### src/rtl/logic_arb_pkg.sv
// Shared op and state encodings for the logic unit arbiter.
// Imported by logic_core and logic_unit_arbiter.
package logic_arb_pkg;

  localparam int DEF_WIDTH = 32;

  localparam logic [1:0] OP_AND = 2'b00;
  localparam logic [1:0] OP_OR  = 2'b01;
  localparam logic [1:0] OP_XOR = 2'b10;
  localparam logic [1:0] OP_NOR = 2'b11;

  typedef enum logic {
    ST_IDLE = 1'b0,
    ST_BUSY = 1'b1
  } state_e;

endpackage

### src/rtl/logic_unit_arbiter_core.sv
// logic_core: combinational bitwise unit, y = a OP b per bit.
// Ports: a_i, b_i [WIDTH], op_i [2] in; y_o [WIDTH] out.
module logic_core
  import logic_arb_pkg::*;
#(
  parameter int WIDTH = DEF_WIDTH
) (
  input  logic [WIDTH-1:0] a_i,
  input  logic [WIDTH-1:0] b_i,
  input  logic [1:0]       op_i,
  output logic [WIDTH-1:0] y_o
);

  logic [WIDTH-1:0] y_and;
  logic [WIDTH-1:0] y_or;
  logic [WIDTH-1:0] y_xor;
  logic [WIDTH-1:0] y_nor;

  for (genvar i = 0; i < WIDTH; i++) begin : g_bit
    and u_and (y_and[i], a_i[i], b_i[i]);
    or  u_or  (y_or[i],  a_i[i], b_i[i]);
    xor u_xor (y_xor[i], a_i[i], b_i[i]);
    nor u_nor (y_nor[i], a_i[i], b_i[i]);
  end

  always_comb begin
    y_o = '0;
    case (op_i)
      OP_AND:  y_o = y_and;
      OP_OR:   y_o = y_or;
      OP_XOR:  y_o = y_xor;
      OP_NOR:  y_o = y_nor;
      default: y_o = '0;
    endcase
  end

endmodule

### src/rtl/logic_unit_arbiter.sv
// Round-robin arbiter sharing one logic_core between two requesters,
// registered result (1-cycle latency), one result in flight.
// Ports: clk, rst (async high); req{0,1}_valid/op/a/b in, req{0,1}_ready
// out; rsp{0,1}_valid/y out, rsp{0,1}_ready in.
// LOGIC_ARB_STATS_EN adds gnt0_cnt/gnt1_cnt accepted-op counters.
module logic_unit_arbiter
  import logic_arb_pkg::*;
#(
  parameter int WIDTH = DEF_WIDTH
`ifdef LOGIC_ARB_STATS_EN
  ,
  parameter int CNT_W = 16
`endif
) (
  input  logic             clk,
  input  logic             rst,
  input  logic             req0_valid,
  input  logic [1:0]       req0_op,
  input  logic [WIDTH-1:0] req0_a,
  input  logic [WIDTH-1:0] req0_b,
  output logic             req0_ready,
  input  logic             req1_valid,
  input  logic [1:0]       req1_op,
  input  logic [WIDTH-1:0] req1_a,
  input  logic [WIDTH-1:0] req1_b,
  output logic             req1_ready,
  output logic             rsp0_valid,
  output logic [WIDTH-1:0] rsp0_y,
  input  logic             rsp0_ready,
  output logic             rsp1_valid,
  output logic [WIDTH-1:0] rsp1_y,
  input  logic             rsp1_ready
`ifdef LOGIC_ARB_STATS_EN
  ,
  output logic [CNT_W-1:0] gnt0_cnt,
  output logic [CNT_W-1:0] gnt1_cnt
`endif
);

  state_e           state_q, state_d;
  logic             owner_q, owner_d;
  logic             last_q, last_d;
  logic [WIDTH-1:0] res_q, res_d;

  logic             gnt0, gnt1;
  logic             rsp_fire;
  logic             can_acc;
  logic             acc0, acc1, acc;
  logic [1:0]       core_op;
  logic [WIDTH-1:0] core_a, core_b, core_y;

  // On a tie the requester that did not win last time goes next.
  assign gnt0 = req0_valid && (!req1_valid || last_q);
  assign gnt1 = req1_valid && (!req0_valid || !last_q);

  assign rsp0_valid = (state_q == ST_BUSY) && !owner_q;
  assign rsp1_valid = (state_q == ST_BUSY) && owner_q;
  assign rsp0_y     = rsp0_valid ? res_q : '0;
  assign rsp1_y     = rsp1_valid ? res_q : '0;

  assign rsp_fire = (rsp0_valid && rsp0_ready) ||
                    (rsp1_valid && rsp1_ready);
  assign can_acc  = (state_q == ST_IDLE) || rsp_fire;

  assign req0_ready = gnt0 && can_acc;
  assign req1_ready = gnt1 && can_acc;
  assign acc0       = req0_valid && req0_ready;
  assign acc1       = req1_valid && req1_ready;
  assign acc        = acc0 || acc1;

  assign core_op = gnt1 ? req1_op : req0_op;
  assign core_a  = gnt1 ? req1_a  : req0_a;
  assign core_b  = gnt1 ? req1_b  : req0_b;

  logic_core #(.WIDTH(WIDTH)) u_core (
    .a_i  (core_a),
    .b_i  (core_b),
    .op_i (core_op),
    .y_o  (core_y)
  );

  always_comb begin
    state_d = state_q;
    owner_d = owner_q;
    last_d  = last_q;
    res_d   = res_q;
    if (acc) begin
      state_d = ST_BUSY;
      owner_d = acc1;
      last_d  = acc1;
      res_d   = core_y;
    end else if (rsp_fire) begin
      state_d = ST_IDLE;
    end
  end

  always_ff @(posedge clk or posedge rst) begin
    if (rst) begin
      state_q <= ST_IDLE;
      owner_q <= 1'b0;
      last_q  <= 1'b1;
      res_q   <= '0;
    end else begin
      state_q <= state_d;
      owner_q <= owner_d;
      last_q  <= last_d;
      res_q   <= res_d;
    end
  end

`ifdef LOGIC_ARB_STATS_EN
  always_ff @(posedge clk or posedge rst) begin
    if (rst) begin
      gnt0_cnt <= '0;
      gnt1_cnt <= '0;
    end else begin
      if (acc0) gnt0_cnt <= gnt0_cnt + 1'b1;
      if (acc1) gnt1_cnt <= gnt1_cnt + 1'b1;
    end
  end
`endif

endmodule
### config.mk
export PLATFORM = asap7
export DESIGN_NAME = logic_unit_arbiter
export DESIGN_NICKNAME = d
export VERILOG_FILES = /design/src/rtl/logic_arb_pkg.sv /design/src/rtl/logic_unit_arbiter_core.sv /design/src/rtl/logic_unit_arbiter.sv
export SDC_FILE = /design/constraint.sdc
export NUM_CORES = 1
export LEC_CHECK = 0
export BUFFER_PORTS_ARGS = -buffer_cell BUFx2_ASAP7_75t_R
export CORE_MARGIN = 1
export CORE_UTILIZATION = 56
export CORNER = BC
export CTS_CLUSTER_DIAMETER = 30
export DETAILED_ROUTE_END_ITERATION = 12
export GPL_TIMING_DRIVEN = 0
export PLACE_DENSITY = 0.95
export SLEW_MARGIN = 20
export SYNTH_ARGS = -nofsm -noshare
export SYNTH_HDL_FRONTEND = slang
export SYNTH_HIERARCHICAL = 1
export SYNTH_MINIMUM_KEEP_SIZE = 0
export SYNTH_SLANG_ARGS = --single-unit
### constraint.sdc
# times in ps, capacitances in fF
create_clock -name clk -period 440 [get_ports clk]
set_clock_uncertainty 5 [all_clocks]
set_input_delay 22 -clock clk [delete_from_list [all_inputs] [get_ports clk]]
set_output_delay 22 -clock clk [all_outputs]
set_load 0.5 [all_outputs]
### asap7_excerpts/config.mk
# Excerpt of asap7/config.mk
# A value set with ?= is a default, which the design's own settings replace.
export DONT_USE_CELLS          = *x1p*_ASAP7* *xp*_ASAP7*
export DONT_USE_CELLS          += SDF* ICG*
export PLACE_DENSITY ?= 0.60
export MIN_ROUTING_LAYER       ?= M2
export MIN_CLK_ROUTING_LAYER   ?= M4
export MAX_ROUTING_LAYER       ?= M7
### asap7_excerpts/tech.lef
# Excerpt of asap7/lef/asap7_tech_1x_201209.lef
LAYER M2
  TYPE ROUTING ;
  DIRECTION HORIZONTAL ;
  WIDTH 0.018 ;
  PITCH 0.045 0.036 ;
END M2
LAYER M3
  TYPE ROUTING ;
  DIRECTION VERTICAL ;
  PITCH 0.036 ;
  WIDTH 0.018 ;
END M3
LAYER M4
  TYPE ROUTING ;
  DIRECTION HORIZONTAL ;
  PITCH 0.048 ;
  WIDTH 0.024 ;
END M4
LAYER M5
  TYPE ROUTING ;
  DIRECTION VERTICAL ;
  PITCH 0.048 ;
  WIDTH 0.024 ;
END M5
LAYER M6
  TYPE ROUTING ;
  DIRECTION HORIZONTAL ;
  PITCH 0.064 ;
  WIDTH 0.032 ;
END M6
LAYER M7
  TYPE ROUTING ;
  DIRECTION VERTICAL ;
  PITCH 0.064 ;
  WIDTH 0.032 ;
  TYPE ROUTING ;
  DIRECTION VERTICAL ;
END M7
# Excerpt of asap7/lef/asap7sc7p5t_28_R_1x_220121a.lef
SITE asap7sc7p5t
  CLASS CORE ;
  SIZE 0.054 BY 0.270 ;
END asap7sc7p5t
### asap7_excerpts/setRC.tcl
# Excerpt of asap7/setRC.tcl
# Resistance in kohm and capacitance in fF, per um of wire. Final timing uses extracted values instead.
set_layer_rc -layer M2 -resistance 4.62311E-02 -capacitance 1.84542E-01
set_layer_rc -layer M3 -resistance 3.63251E-02 -capacitance 1.53955E-01
set_layer_rc -layer M4 -resistance 2.03083E-02 -capacitance 1.89434E-01
set_layer_rc -layer M5 -resistance 1.93005E-02 -capacitance 1.71593E-01
set_layer_rc -layer M6 -resistance 1.18619E-02 -capacitance 1.76146E-01
set_layer_rc -layer M7 -resistance 1.25311E-02 -capacitance 1.47030E-01
set_wire_rc -signal -resistance 3.23151E-02 -capacitance 1.73323E-01
set_wire_rc -clock -resistance 5.13971E-02 -capacitance 1.44549E-01
### asap7_excerpts/cells.lib
/* An excerpt, not the whole library; the values are those that the flow read. It holds, for a
   selection of cell families, the type with the most instances after synthesis of the first run. It
   also covers part of the worst setup path after layout of the first run. Delay tables are given
   for some arcs of that path. Of an arc's conditions, only those that set its delay on the path are
   kept. The other tables are samples, cut to their first index points. All files have the units and
   conditions of the first. Everything else is left out. */
/* asap7/lib/NLDM/asap7sc7p5t_AO_RVT_FF_nldm_211120.lib.gz */
library (asap7sc7p5t_AO_RVT_FF_nldm_211120) {
  delay_model : table_lookup;
  capacitive_load_unit (1,ff);
  leakage_power_unit : "1pW";
  time_unit : "1ps";
  voltage_unit : "1V";
  nom_temperature : 0;
  nom_voltage : 0.77;
  operating_conditions (PVT_0P77V_0C) {
    process : 1;
    temperature : 0;
    voltage : 0.77;
  }
  lu_table_template (delay_template_7x7_x1) {
    variable_1 : input_net_transition;
    variable_2 : total_output_net_capacitance;
  }
  power_lut_template (power_template_7x7_x1) {
    variable_1 : input_transition_time;
    variable_2 : total_output_net_capacitance;
  }
  cell (AO21x1_ASAP7_75t_R) {
    area : 0.08748;
    leakage_power () {
      value : 82.0151;
    }
    pin (Y) {
      direction : output;
      function : "(A1 * A2) + (B)";
      timing () {
        related_pin : "B";
        timing_sense : positive_unate;
        timing_type : combinational;
        when : "(!A1 * A2)";
        cell_rise (delay_template_7x7_x1) {
          index_1 ("5, 10, 20, 40, 80, 160, 320");
          index_2 ("0.72, 1.44, 2.88, 5.76, 11.52, 23.04, 46.08");
          values ( \
            "10.343, 12.4777, 16.3956, 24.0208, 39.1377, 69.298, 129.574", \
            "11.8318, 13.9384, 17.8686, 25.4949, 40.6422, 70.8095, 131.094", \
            "13.9533, 16.1035, 20.0729, 27.7224, 42.8609, 73.0289, 133.312", \
            "16.7949, 18.9545, 22.9151, 30.5959, 45.7958, 75.9679, 136.258", \
            "20.3276, 22.5761, 26.5879, 34.2678, 49.4493, 79.7124, 140.036", \
            "24.4726, 26.9243, 31.0385, 38.7229, 53.9251, 84.197, 144.622", \
            "28.6874, 31.5124, 35.9731, 43.7917, 58.9716, 89.3005, 149.705" \
          );
        }
      }
      internal_power () {
        related_pin : "B";
        when : "(!A1 * !A2)";
        rise_power (power_template_7x7_x1) {
          index_1 ("5, 10, 20");
          index_2 ("0.72, 1.44");
          values ( \
            "0.124563, 0.130423", \
            "0.118582, 0.123404", \
            "0.11508, 0.119451" \
          );
        }
      }
    }
    pin (A1) {
      direction : input;
      capacitance : 0.620008;
    }
    pin (A2) {
      direction : input;
      capacitance : 0.634173;
    }
    pin (B) {
      direction : input;
      capacitance : 0.634463;
    }
  }
}
/* asap7/lib/NLDM/asap7sc7p5t_INVBUF_RVT_FF_nldm_220122.lib.gz */
library (asap7sc7p5t_INVBUF_RVT_FF_nldm_211120) {
  lu_table_template (delay_template_7x7_x1) {
    variable_1 : input_net_transition;
    variable_2 : total_output_net_capacitance;
  }
  cell (BUFx3_ASAP7_75t_R) {
    area : 0.08748;
    pin (Y) {
      direction : output;
      function : "A";
      timing () {
        related_pin : "A";
        timing_sense : positive_unate;
        timing_type : combinational;
        cell_fall (delay_template_7x7_x1) {
          index_1 ("5, 10, 20, 40, 80, 160, 320");
          index_2 ("1.44, 2.88, 5.76, 11.52, 23.04, 46.08, 92.16");
          values ( \
            "12.1753, 13.7857, 16.5021, 21.2998, 30.376, 48.2728, 83.9723", \
            "13.7892, 15.4008, 18.1104, 22.91, 31.9999, 49.9048, 85.5989", \
            "16.8735, 18.4813, 21.196, 26.0084, 35.091, 52.977, 88.6855", \
            "21.4569, 23.1935, 26.0286, 30.9357, 40.0614, 57.9568, 93.6266", \
            "27.9178, 29.7985, 32.795, 37.8172, 47.0131, 64.9496, 100.498", \
            "36.7644, 38.8452, 42.1467, 47.4446, 56.6964, 74.5096, 110.114", \
            "49.6091, 51.953, 55.6697, 61.3955, 71.0156, 88.8578, 124.479" \
          );
        }
      }
    }
    pin (A) {
      direction : input;
      capacitance : 0.693513;
    }
  }
  cell (INVx1_ASAP7_75t_R) {
    area : 0.04374;
    leakage_power () {
      value : 32.6162;
    }
    pin (Y) {
      direction : output;
      function : "!A";
    }
    pin (A) {
      direction : input;
      capacitance : 0.683716;
    }
  }
}
/* asap7/lib/NLDM/asap7sc7p5t_SIMPLE_RVT_FF_nldm_211120.lib.gz */
library (asap7sc7p5t_SIMPLE_RVT_FF_nldm_250407) {
  cell (AND2x2_ASAP7_75t_R) {
    area : 0.08748;
    cell_leakage_power : 91.3895;
    leakage_power () {
      value : 91.3895;
    }
    pin (Y) {
      direction : output;
      function : "(A * B)";
    }
    pin (A) {
      direction : input;
      capacitance : 0.565527;
    }
    pin (B) {
      direction : input;
      capacitance : 0.577011;
    }
  }
  cell (NOR2x1_ASAP7_75t_R) {
    area : 0.08748;
    cell_leakage_power : 45.8729;
    leakage_power () {
      value : 45.8729;
    }
    pin (Y) {
      direction : output;
      function : "(!A * !B)";
    }
    pin (A) {
      direction : input;
      capacitance : 1.08944;
    }
    pin (B) {
      direction : input;
      capacitance : 1.10419;
    }
  }
}
/* asap7/lib/NLDM/asap7sc7p5t_SEQ_RVT_FF_nldm_220123.lib */
library (asap7sc7p5t_SEQ_RVT_FF_nldm_220123) {
  lu_table_template (delay_template_7x7) {
    variable_1 : input_net_transition;
    variable_2 : total_output_net_capacitance;
  }
  cell (DFFASRHQNx1_ASAP7_75t_R) {
    area : 0.37908;
    pin (QN) {
      direction : output;
      function : "IQN";
      timing () {
        related_pin : "CLK";
        timing_sense : non_unate;
        timing_type : rising_edge;
        cell_fall (delay_template_7x7) {
          index_1 ("5, 10, 20, 40, 80, 160, 320");
          index_2 ("0.72, 1.44, 2.88, 5.76, 11.52, 23.04, 46.08");
          values ( \
            "36.5224, 40.4407, 46.7566, 56.3899, 71.9257, 99.6584, 153.253", \
            "38.0546, 41.9779, 48.2945, 57.9249, 73.4601, 101.169, 154.744", \
            "40.8568, 44.7739, 51.0991, 60.73, 76.2625, 103.966, 157.508", \
            "45.0069, 48.9207, 55.2367, 64.8754, 80.4174, 108.155, 161.747", \
            "50.5199, 54.4289, 60.7485, 70.3828, 85.9414, 113.695, 167.257", \
            "57.7569, 61.6462, 67.9493, 77.5765, 93.1119, 120.851, 174.49", \
            "66.8251, 70.6945, 76.9778, 86.5942, 102.135, 129.85, 183.41" \
          );
        }
      }
    }
    pin (CLK) {
      direction : input;
      capacitance : 0.503152;
    }
    pin (D) {
      direction : input;
      capacitance : 0.623429;
    }
    pin (RESETN) {
      direction : input;
      capacitance : 0.802909;
    }
    pin (SETN) {
      direction : input;
      capacitance : 1.16446;
    }
    ff (IQN,IQNN) {
      clear : "!SETN";
      clocked_on : "CLK";
      next_state : "!D";
      preset : "!RESETN";
    }
  }
}
# Word-level counts from Yosys, hierarchy flattened
# Cells that the tools add are included.
# word_totals
out_inout_bits,68
inputBits,138
ff_bits,35
word_cells,165
# classes
mux,8
bitwise_logic,129
n_eq_ne,3
reduce_logical,21
# op_table
operator,n
32-bit two-way mux,4
32-bit one-hot mux with 4 select lines,1
1-bit NOT,33
1-bit bitwise AND,32
1-bit OR,32
1-bit XOR,32
1-bit logical AND,10
1-bit logical OR,5
"2-bit == test, second input constant",2
1-bit zero test,4
"2-bit by 1-bit == test with 1-bit output, second input constant",1
2-bit zero test,1
1-bit two-way mux,2
2-bit two-way mux,1
2-bit nonzero test,1

# Logic depth before layout (Yosys ltp)
# Gate-level depths: netlist of the first run.
# depth
depth_word,9
depth_mapped,11

# By module
# Netlist of the first run, hierarchy kept.
# by_module_without_submodules
mod,area_each_um2,instances,cells_per_inst
logic_unit_arbiter,43.040,1,387
logic_core,24.407,1,210

# Least setup slack after synthesis of the first run
# No wires, ideal clock.
# synth_path
kind,register to register
startpoint,reg last_q
endpoint,reg res_q[23]
period_less_slack_ps,229.9
path_slack_ps,210.1
path_stages_with_launch,10
setup_time_ps,14.7
required_ps,420.3
arrival_ps,210.2
path_cell_list,DFFASRHQNx1 > OA21x2 > BUFx3 > AND2x2 > AO21x1 > INVx2 > BUFx2 > AO21x1 > OA22x2 > OA21x2
# synth_lines
item,line,text
"start, declared",logic_unit_arbiter.sv:42,"logic last_q, last_d;"
"start signal, assigned",logic_unit_arbiter.sv:106,last_q <= last_d;
1-bit zero test (*),logic_unit_arbiter.sv:54,assign gnt1 = req1_valid && (!req0_valid || !last_q);
1-bit logical OR (*),logic_unit_arbiter.sv:54,
1-bit logical AND (*),logic_unit_arbiter.sv:54,
2-bit two-way mux (*),logic_unit_arbiter.sv:71,assign core_op = gnt1 ? req1_op : req0_op;
net core_op[1],logic_unit_arbiter.sv:49,logic [1:0] core_op;
2-bit == test (tied with other cells),logic_unit_arbiter_core.sv:28,case (op_i)
32-bit one-hot mux with 4 select lines (*),logic_unit_arbiter_core.sv:28,
net core_y[23],logic_unit_arbiter.sv:50,"logic [WIDTH-1:0] core_a, core_b, core_y;"
"end signal, assigned",logic_unit_arbiter.sv:107,res_q <= res_d;
"end, declared",logic_unit_arbiter.sv:43,"logic [WIDTH-1:0] res_q, res_d;"
# Mark *: on every way through the listed nets, which the timed path passes. The rest lies on a longest branch.
# A chain may end at the register's enable or synchronous reset.

# Final worst setup path of the first run
# layout_path
startpoint,reg last_q
endpoint,reg res_q[17]
# The elaborated chain is that of the path after synthesis.

# Cells and area after synthesis of the first run, for the excerpt's cell types
# synth_cells_by_type
lib_cell,n,total_area_um2
AO21x1,130,11.372
NOR2x1,96,8.398
AND2x2,66,5.774
INVx1,40,1.750
DFFASRHQNx1,35,13.268
BUFx3,8,0.700
types not in the excerpt (17),222,26.186
all cells,597,67.447

# Slew, load and delay along the final worst setup path of the first run
# With extracted wires. A load is pins plus wire; the timer also models wire resistance, so a delay can differ from the table's value at that load.
# layout_path_start
kind,register to register
launch_clock_arrival_ps,41.3
# layout_path_arcs
lib_cell,arc,edges,wire_delay_in_ps,input_slew_ps,fanout,load_cap_fF,cell_delay_ps,out_arrival_ps
DFFASRHQNx1,CLK->QN,rise->fall,0.0,16.2,4,4.45,54.9,96.2
OA21x2,A1->Y,fall->fall,0.6,36.6,4,3.58,26.4,123.2
BUFx3,A->Y,fall->fall,0.6,14.7,10,9.86,22.5,146.3
AND2x2,B->Y,fall->fall,1.2,21.1,1,0.70,17.9,165.3
AO21x1,B->Y,fall->fall,0.1,5.6,6,5.95,27.8,193.2
INVx2,A->Y,fall->rise,1.1,34.3,5,4.13,16.2,210.5
BUFx2,A->Y,rise->rise,0.3,21.2,10,7.85,26.0,236.8
AO21x1,B->Y,rise->rise,1.4,27.9,1,0.87,15.5,253.8
OA22x2,A2->Y,rise->rise,0.1,8.6,1,1.18,16.7,270.6
OA21x2,A1->Y,rise->rise,0.2,8.0,1,0.96,15.8,286.5
# layout_path_end
arrival_ps,286.6
required_ps,463.2
path_slack_ps,176.6

==> qor.csv, run 1 <==
stage,metric,value,unit
routing,wl_per_cell,1.95,um
power_and_ir_drop,switchingPower,481,uW
synthesis,syn-cell-area,67.4,sq um
worst_setup_path,crit_type,flip-flop to flip-flop,
clock_network,h-tree-depth,2,
timing,clock.fmax,3800,MHz
floorplan,die_w,13.0,um
synthesis,syn_area_per_cell,0.113,sq um
power_and_ir_drop,combPwrFrac,70.7,%
placed_design,gp_congestion,0.579,
clock_network,post_cts_resized,0,
routing,dr.first_iter.drc_count,110,
synthesis,ys_ff_latch,35,
power_and_ir_drop,powerDensity,14500,mW/mm^2
global_route,grt_usage,13.0,%
global_route,overflow,0,
timing,tns,0,ps
power_and_ir_drop,totalPowerFinal,1270,uW
worst_setup_path,path_max_fanout,10,
synthesis,ys_top_cells_by_area,"DFFASRHQNx1 (20%), AO21x1 (17%), NOR2x1 (12%), AND2x2 (8.6%), XNOR2x2 (7.6%)",
clock_network,postCtsSetupBuffers,0,
clock_network,cts_hold_buf,1,
min_path,hold_class,input port to flip-flop,
clock_network,numClockSinks,35,
timing,worst_pin_slew,222,ps
outcome,status,completed,
worst_setup_path,worst-r2r-setup-slack,177,ps
floorplan,ios,206,
routing,dr.pass1.iters,4,
layout,layout_common_cells,"BUFx2 (241), AO21x1 (130), NOR2x1 (96), AND2x2 (66), INVx1 (40)",
clock_network,clk_latency,42,ps
routing,wirelength,1810,um
floorplan,die_h,13.0,um
synthesis,ys_seq_area_share,19.7,%
synthesis,ys_warn_count,33,
placed_design,io_buffers,205,
worst_setup_path,startpoint_type,flip-flop,
timing,relSlewSlack,30.7,%
global_route,grt_pass1_vias,6412,
timing,period_share,59.9,%
power_and_ir_drop,vdd_drop_max,7.73,mV
routing,vias,6265,
floorplan,initial_core_util,57.3,%
clock_network,clkTransAtPathRegs,16,ps
worst_setup_path,crit_required,463,ps
clock_network,cts_buffer_depth,2,
global_route,grt_max_degree,36,
layout,antenna_cells,0,
layout,mostFrequentLayoutCell,BUFx2,
clock_network,clock-root-buffer,BUFx4,
clock_network,cts_buffers,5,
placed_design,hpwlAfterDp,1490,um
worst_setup_path,critical_path_arrival,287,ps
timing,setup_violations,0,
clock_network,cts_tree,built,
layout,drive_above_1_share,55.6,%
global_route,grt_pass1_wl,2860,um
power_and_ir_drop,clock_power_share,9.1,%
floorplan,rows,40,
floorplan,dieArea,168,sq um
layout,nets,983,
synthesis,yosys.area.top_type,DFFASRHQNx1,
timing,fin_crit,263,ps
power_and_ir_drop,pwr-share-seq,20.2,%
power_and_ir_drop,p_sw_share,37.8,%
timing,rsz0062_at_grt,no,
timing,drv_slew,0,
synthesis,netlist_instances,597,
routing,drc,0,
synthesis,synth_top_area_share,19.7,%
worst_setup_path,end_kind,flip-flop,
run,max_cap_violations,0,
floorplan,coreArea,118,sq um
synthesis,synth_cell_types,23,
routing,drtAntennaViolNets,0,
timing,hold_violations,0,
layout,syn_to_final_growth,29.8,%
layout,utilization,74.3,%
routing,drt-vias-per-instance,6.77,
power_and_ir_drop,p_leak,0.0527,uW
power_and_ir_drop,intPower,790,uW
## synth_stat cells
master       instances
BUFx12f              2
BUFx6f               9
DFFASRHQNx1         35
INVx1               40
AND2x2              66
AOI21x1              1
OAI21x1              1
NOR2x1              96
INVx2                1
AO221x1              1
OR2x2                3
AND2x4               2
AO21x1             130
AO211x2              1
MAJx2               32
XNOR2x2             32
BUFx3                8
TIEHIx1              1
OA21x2              33
AND3x1              34
NAND2x1              3
BUFx2               34
OA22x2              32
## cells by family (layout without fill, tap and decap cells)
| logic type | after synthesis | in the layout | synth area share [%] |
|---|---|---|---|
| and+or+nand+nor | 204 | 204 | 26.6 |
| AOI/OAI and AO/OA | 199 | 199 | 29.7 |
| DFF | 35 | 35 | 19.7 |
| buffers and inverters | 94 | 309 | 10.1 |
| adders and majority gates | 32 | 32 | 6.23 |
| xor gates and xnor gates | 32 | 32 | 7.61 |
| other | 1 | 35 | 0.0649 |
## per-layer routing
metal	vias up	track usage (%)	wire, um
M1	2456	-	-
M2	3180	24.8	552
M3	492	28.7	909
M4	133	4.31	226
M5	4	5.22	118
M6	0	0	0
M7	-	0	0
## metrics by stage
step / area (sq um) / hold WS (ps) / setup WS (ps) / cells
after floorplan: 68.9 / 25.0 / 210 / 631
after global placement: 86.2 / 39.8 / 188 / 916
after detailed placement: 86.2 / 40.1 / 186 / 916
after CTS: 87.5 / 0.0598 / 183 / 925
after global routing: 87.6 / 2.60 / 176 / 926
final: 87.6 / 3.91 / 177 / 926
## sequential cells by signal, indices dropped and copies added, names as in the netlist
name     cells
last_q       1
res_q       32
owner_q      1
state_q      1
## worst max-delay path, stage by stage, from the launching register on
cell,delay (ps)
DFFASRHQNx1,55
OA21x2,26
BUFx3,22
AND2x2,18
AO21x1,28
INVx2,16
BUFx2,26
AO21x1,15
OA22x2,17
OA21x2,16
## worst paths after layout
path	from	endpoint	cells past startpoint
min reg2reg	last_q	last_q	2
max in group asynchronous	rst	last_q	2
max reg2reg	last_q	res_q[17]	9
min	req1_valid	last_q	3
min in group asynchronous	rst	res_q[9]	2
max	last_q	res_q[17]	9
## power by group through the flow
stage / clock network [uW] / registers, uW / logic (uW)
floorplan: 0 / 255 / 691
global placement: 0 / 259 / 881
detailed placement: 0 / 261 / 895
CTS: 115 / 257 / 899
global route: 119 / 261 / 936
finish: 115 / 257 / 899
## layout make-up
cell class / instances / area (sq um)
Multi-Input combinational cell: 467 / 47.3
Fill cell: 634 / 30.2
Timing Repair Buffer: 207 / 15.1
Sequential cell: 35 / 13.3
Buffer: 53 / 5.02
Tap cell: 80 / 2.33
Inverter: 41 / 1.81
Tie cell: 35 / 1.53
Clock buffer: 8 / 1.21
Note: power is estimated with default switching activity, not from simulation.
==> run 2: changes to the inputs <==
- CORE_UTILIZATION: 56 -> 52
- PLACE_DENSITY: 0.95 -> 0.93
- clock period: 440 -> 250 ps (I/O delays scaled with it)
==> run 2 against run 1 <==
Sequential power grew 74%. Maximum frequency rose by 7.6%. Core utilization is 4.3 points lower. Register-to-register slack worse by 170 ps.
==> qor.csv, run 2 (synthesis gave the netlist of run 1 again) <==
stage,metric,value,unit
outcome,status,completed,
clock_network,h-tree-depth,2,
routing,drtAntennaViolNets,0,
placed_design,hpwlAfterDp,1450,um
timing,hold_violations,0,
layout,nFillCells,709,
layout,utilization,70.0,%
layout,syn_to_final_growth,30.3,%
worst_setup_path,path_max_fanout,10,
worst_setup_path,startpoint_type,flip-flop,
routing,dr.first_iter.drc_count,99,
power_and_ir_drop,powerDensity,25200,mW/mm^2
power_and_ir_drop,p_leak,0.0528,uW
worst_setup_path,crit_type,flip-flop to flip-flop,
floorplan,ios,206,
layout,final_area,87.9,sq um
clock_network,clk_latency,42,ps
worst_setup_path,end_kind,flip-flop,
layout,layout.cells.non_filler,934,
clock_network,cts_buffers,5,
power_and_ir_drop,clock_power_share,7.3,%
timing,tns,0,ps
timing,relSlewSlack,29.0,%
timing,fin_crit,245,ps
floorplan,rows,41,
layout,regMostFlops,res_q,
placed_design,dp_cells,918,
layout,drive_above_1_share,56.0,%
layout,nets,989,
timing,period_share,98.0,%
min_path,hold_class,input port to flip-flop,
timing,drv_slew,0,
layout,mostFrequentLayoutCell,BUFx2,
clock_network,clkTransAtPathRegs,18,ps
routing,wl_per_cell,1.94,um
clock_network,numClockSinks,35,
routing,drt-vias-per-instance,6.76,
routing,drc,0,
routing,wirelength,1810,um
worst_setup_path,crit_required,276,ps
clock_network,cts_tree,built,
global_route,grt_max_degree,36,
power_and_ir_drop,pwr-share-seq,20.3,%
timing,clock.fmax,4080,MHz
layout,antenna_cells,0,
clock_network,cts_buffer_depth,2,
floorplan,initial_core_util,53.7,%
placed_design,placed_area,86.3,sq um
floorplan,coreArea,126,sq um
floorplan,dieArea,179,sq um
floorplan,die_w,13.4,um
power_and_ir_drop,totalPowerFinal,2210,uW
routing,vias,6311,
global_route,overflow,0,
placed_design,gp_congestion,0.571,
power_and_ir_drop,switchingPower,857,uW
power_and_ir_drop,p_sw_share,38.7,%
power_and_ir_drop,vdd_drop_max,6.13,mV
power_and_ir_drop,intPower,1360,uW
global_route,grt_pass1_wl,2810,um
routing,dr.pass1.iters,4,
power_and_ir_drop,combPwrFrac,72.4,%
global_route,grt_usage,12.1,%
timing,setup_violations,0,
clock_network,clock-root-buffer,BUFx4,
worst_setup_path,critical_path_arrival,270,ps
floorplan,die_h,13.4,um
layout,layout_common_cells,"BUFx2 (241), AO21x1 (129), NOR2x1 (96), AND2x2 (66), INVx1 (40)",
run,max_cap_violations,0,
layout,largest_reg_flops,32,
timing,worst_pin_slew,227,ps
timing,rsz0062_at_grt,no,
placed_design,io_buffers,205,
global_route,grt_pass1_vias,6122,
[run 2: cell type report]
cell class	instances	area (sq um)	share of cell area, %
clock inverters	2	0.175	0.199
repair buffers	213	15.6	17.7
tie cells	35	1.53	1.74
flip-flops and latches	35	13.3	15.1
well taps	82	2.39	2.72
plain buffers	53	5.10	5.81
inverters	41	1.81	2.06
multi-input cells	467	47.3	53.8
clock buffers	6	0.744	0.846
[run 2: layer usage]
metal | up-vias | routed length (um) | part of all wire [%] | track usage [%]
M5 | 0 | 112 | 6.2 | 4.87
M7 | - | 0 | 0 | 0
M2 | 3198 | 602 | 33 | 25.6
M4 | 116 | 258 | 14 | 5.02
M6 | 0 | 0 | 0 | 0
M1 | 2468 | - | - | -
M3 | 529 | 834 | 46 | 24.1
[run 2: per-stage QoR]
step                      setup slack [ps]  hold WS, ps
after floorplan                       20.1         15.5
after global placement               -5.42         29.6
after detailed placement             -6.77         29.8
after CTS                            -4.40         3.18
after global routing                  1.52         2.74
final                                 5.07         4.32
[run 2: power groups by stage]
stage	logic, uW	registers [uW]	clock network (uW)
final	1600	448	162
after global routing	1670	455	169
after CTS	1600	448	162
after detailed placement	1580	457	0
after global placement	1560	455	0
after floorplan	1220	449	0
[run 2: final timing paths]
kind / startpoint / to / slack (ps) / cells after the start
worst min register to register: res_q[12] / res_q[12] / 58 / 3
min in group asynchronous: rst / res_q[2] / 22 / 2
max in group asynchronous: rst / last_q / 143 / 2
worst min-delay path: req1_valid / last_q / 4 / 4
worst max-delay path: last_q / res_q[3] / 5 / 10
worst max register to register: last_q / res_q[3] / 5 / 10
[run 2: what timing repair did]
action / CTS / global route
hold buffers: 6 / 0
setup endpoints to repair: 30 / 30
pin swaps: 0 / 1
setup buffers: 1 / 1
hold endpoints to repair: 2 / 0
resized for setup: 0 / 6
[run 2: worst max-delay path, cell delays in order, from the launching register on]
cell and delay (ps):
DFFASRHQNx1 50, OA21x2 24, BUFx4f 19, AND2x2 17
AO21x1 18, BUFx6f 16, BUFx12f 15, BUFx6f 18
NOR2x1 9, OA22x2 18, OA21x2 16
==> run 3: changes to the inputs <==
- CORE_UTILIZATION: 52 -> 40
- PLACE_DENSITY: 0.93 -> 0.77
==> run 3 against run 2 <==
Final area grew 0.22%. Sequential share of layout area is essentially flat. Critical path depth shrank 1. Total power shrank 0.25%. Clock power shrank 3%. Clock-buffer cell count grew 2. Sequential cell count is the same. Critical endpoint is now res_q[21]. Largest cell class unchanged.
==> qor.csv, run 3 (synthesis gave the netlist of run 1 again) <==
stage,metric,value,unit
outcome,status,completed,
clock_network,h-tree-depth,2,
floorplan,rows,47,
routing,dr.first_iter.drc_count,105,
floorplan,die_w,15.0,um
routing,wirelength,1910,um
power_and_ir_drop,vdd_drop_max,5.35,mV
routing,vias,6131,
global_route,grt_max_degree,36,
worst_setup_path,cp_cell_sequence,"OA21x2, BUFx3, AND2x2, AO21x1, INVx2, BUFx2, AO21x1, OA22x2, OA21x2",
routing,drtAntennaViolNets,0,
worst_setup_path,startpoint_type,flip-flop,
min_path,holdPathStages,4,
timing,fin_crit,250,ps
clock_network,cts_buffers,5,
routing,drt-vias-per-instance,6.49,
floorplan,coreArea,164,sq um
floorplan,die_h,15.0,um
worst_setup_path,crit_type,flip-flop to flip-flop,
run,max_cap_violations,0,
layout,largest_reg_flops,32,
routing,wl_per_cell,2.02,um
floorplan,dieArea,225,sq um
clock_network,clock-root-buffer,BUFx4,
worst_setup_path,end_kind,flip-flop,
layout,nFillCells,977,
placed_design,gp_congestion,0.567,
layout,layout_common_cells,"BUFx2 (243), AO21x1 (130), NOR2x1 (96), AND2x2 (66), INVx1 (40)",
routing,routed-wl-m3,884,um
floorplan,ios,206,
timing,clock.fmax,4000,MHz
timing,drv_slew,0,
layout,nets,988,
power_and_ir_drop,powerDensity,25100,mW/mm^2
routing,wl_m4,197,um
layout,mostFrequentLayoutCell,BUFx2,
clock_network,clk_latency,42,ps
min_path,hold_class,input port to flip-flop,
worst_setup_path,worst_path_max_delay_cell,DFFASRHQNx1,
routing,drc,0,
clock_network,numClockSinks,35,
clock_network,cts_tree,built,
worst_setup_path,critical_path_arrival,273,ps
layout,utilization,53.8,%
placed_design,io_buffers,205,
layout,antenna_cells,0,
timing,relSlewSlack,26.3,%
layout,drive_above_1_share,55.8,%
layout,regMostFlops,res_q,
placed_design,hpwlAfterDp,1520,um
global_route,overflow,0,
worst_setup_path,r2r.worst_path.cells,9,
global_route,grt_usage,10.1,%
global_route,grt_pass1_vias,5881,
worst_setup_path,cpPeakStageDelay,44,ps
timing,rsz0062_at_grt,yes,
global_route,grt_pass1_wl,2930,um
routing,wl_m2,731,um
power_and_ir_drop,p_leak,0.0527,uW
timing,worst_pin_slew,236,ps
layout,final_area,88.1,sq um
layout,syn_to_final_growth,30.6,%
worst_setup_path,crit_required,273,ps
clock_network,clkTransAtPathRegs,17,ps
worst_setup_path,path_max_fanout,10,
floorplan,initial_core_util,41.2,%
routing,dr.pass1.iters,3,
clock_network,cts_buffer_depth,2,
timing,hold_violations,0,
timing,period_share,100,%
timing,setup_violations,0,
placed_design,placed_area,86.6,sq um
[run 3: cell types whose count changed in the layout (fill, tap and decap cells not counted)]
cell and delta:
BUFx2 +2, AO21x1 +1, AO21x2 -1, BUFx4f -1
INVx3 -1, INVx5 -1
[run 3: per-layer routing]
metal  GRT usage, %  up-vias  share of wire [%]
M6                0        0                  0
M1                -     2466                  -
M4             2.88       96                 10
M3             20.3      397                 46
M5             3.25        0                4.9
M2             22.7     3172                 38
M7                0        -                  0
[run 3: path summary, 6_finish.rpt]
kind	start	endpoint	slack, ps
min	req1_valid	last_q	5
max in group asynchronous	rst	last_q	139
min in group asynchronous	rst	res_q[2]	26
max reg2reg	last_q	res_q[21]	0.008
max	last_q	res_q[21]	0.008
min reg2reg	res_q[10]	res_q[10]	58
[run 3: area by class of cell]
class	instances	area, sq um	area share [%]
Buffer	53	5.06	5.74
Clock buffer	8	0.889	1.01
Inverter	41	1.81	2.05
Multi-Input combinational cell	467	47.3	53.7
Sequential cell	35	13.3	15.1
Tap cell	94	2.74	3.11
Tie cell	35	1.53	1.74
Timing Repair Buffer	212	15.5	17.6
[run 3: metrics by stage]
step	total power (uW)	setup WS, ps	TNS [ps]	hold slack, ps	std cells
finish	2210	0.00777	0	5.04	945
global route	2290	-5.05	-92.0	4.39	945
CTS	2220	1.14	0	4.56	945
detailed placement	2040	-8.89	-200	29.6	930
global placement	2030	-8.52	-188	29.5	930
floorplan	1670	20.1	0	15.5	631
[run 3: what timing repair did]
action	4_1_cts	5_1_grt
setup endpoints to repair	30	29
hold buffers	5	0
setup buffers	2	0
hold endpoints to repair	2	0
gates resized for setup	0	3
[run 3: where the power goes]
part | switching [uW] | leakage [uW] | internal (uW)
registers | 72.5 | 0.00428 | 373
logic | 701 | 0.0477 | 904
clock network | 71.8 | 0.000696 | 84.9
total | 846 | 0.0527 | 1360
[run 3: worst max-delay path, delay by kind of cell, from the launching register on]
| kind | cells | cell delay (ps) |
|---|---|---|
| and+or+nand+nor | 1 | 18 |
| AOI/OAI and AO/OA | 5 | 98 |
| DFF | 1 | 44 |
| buffers and inverters | 3 | 64 |
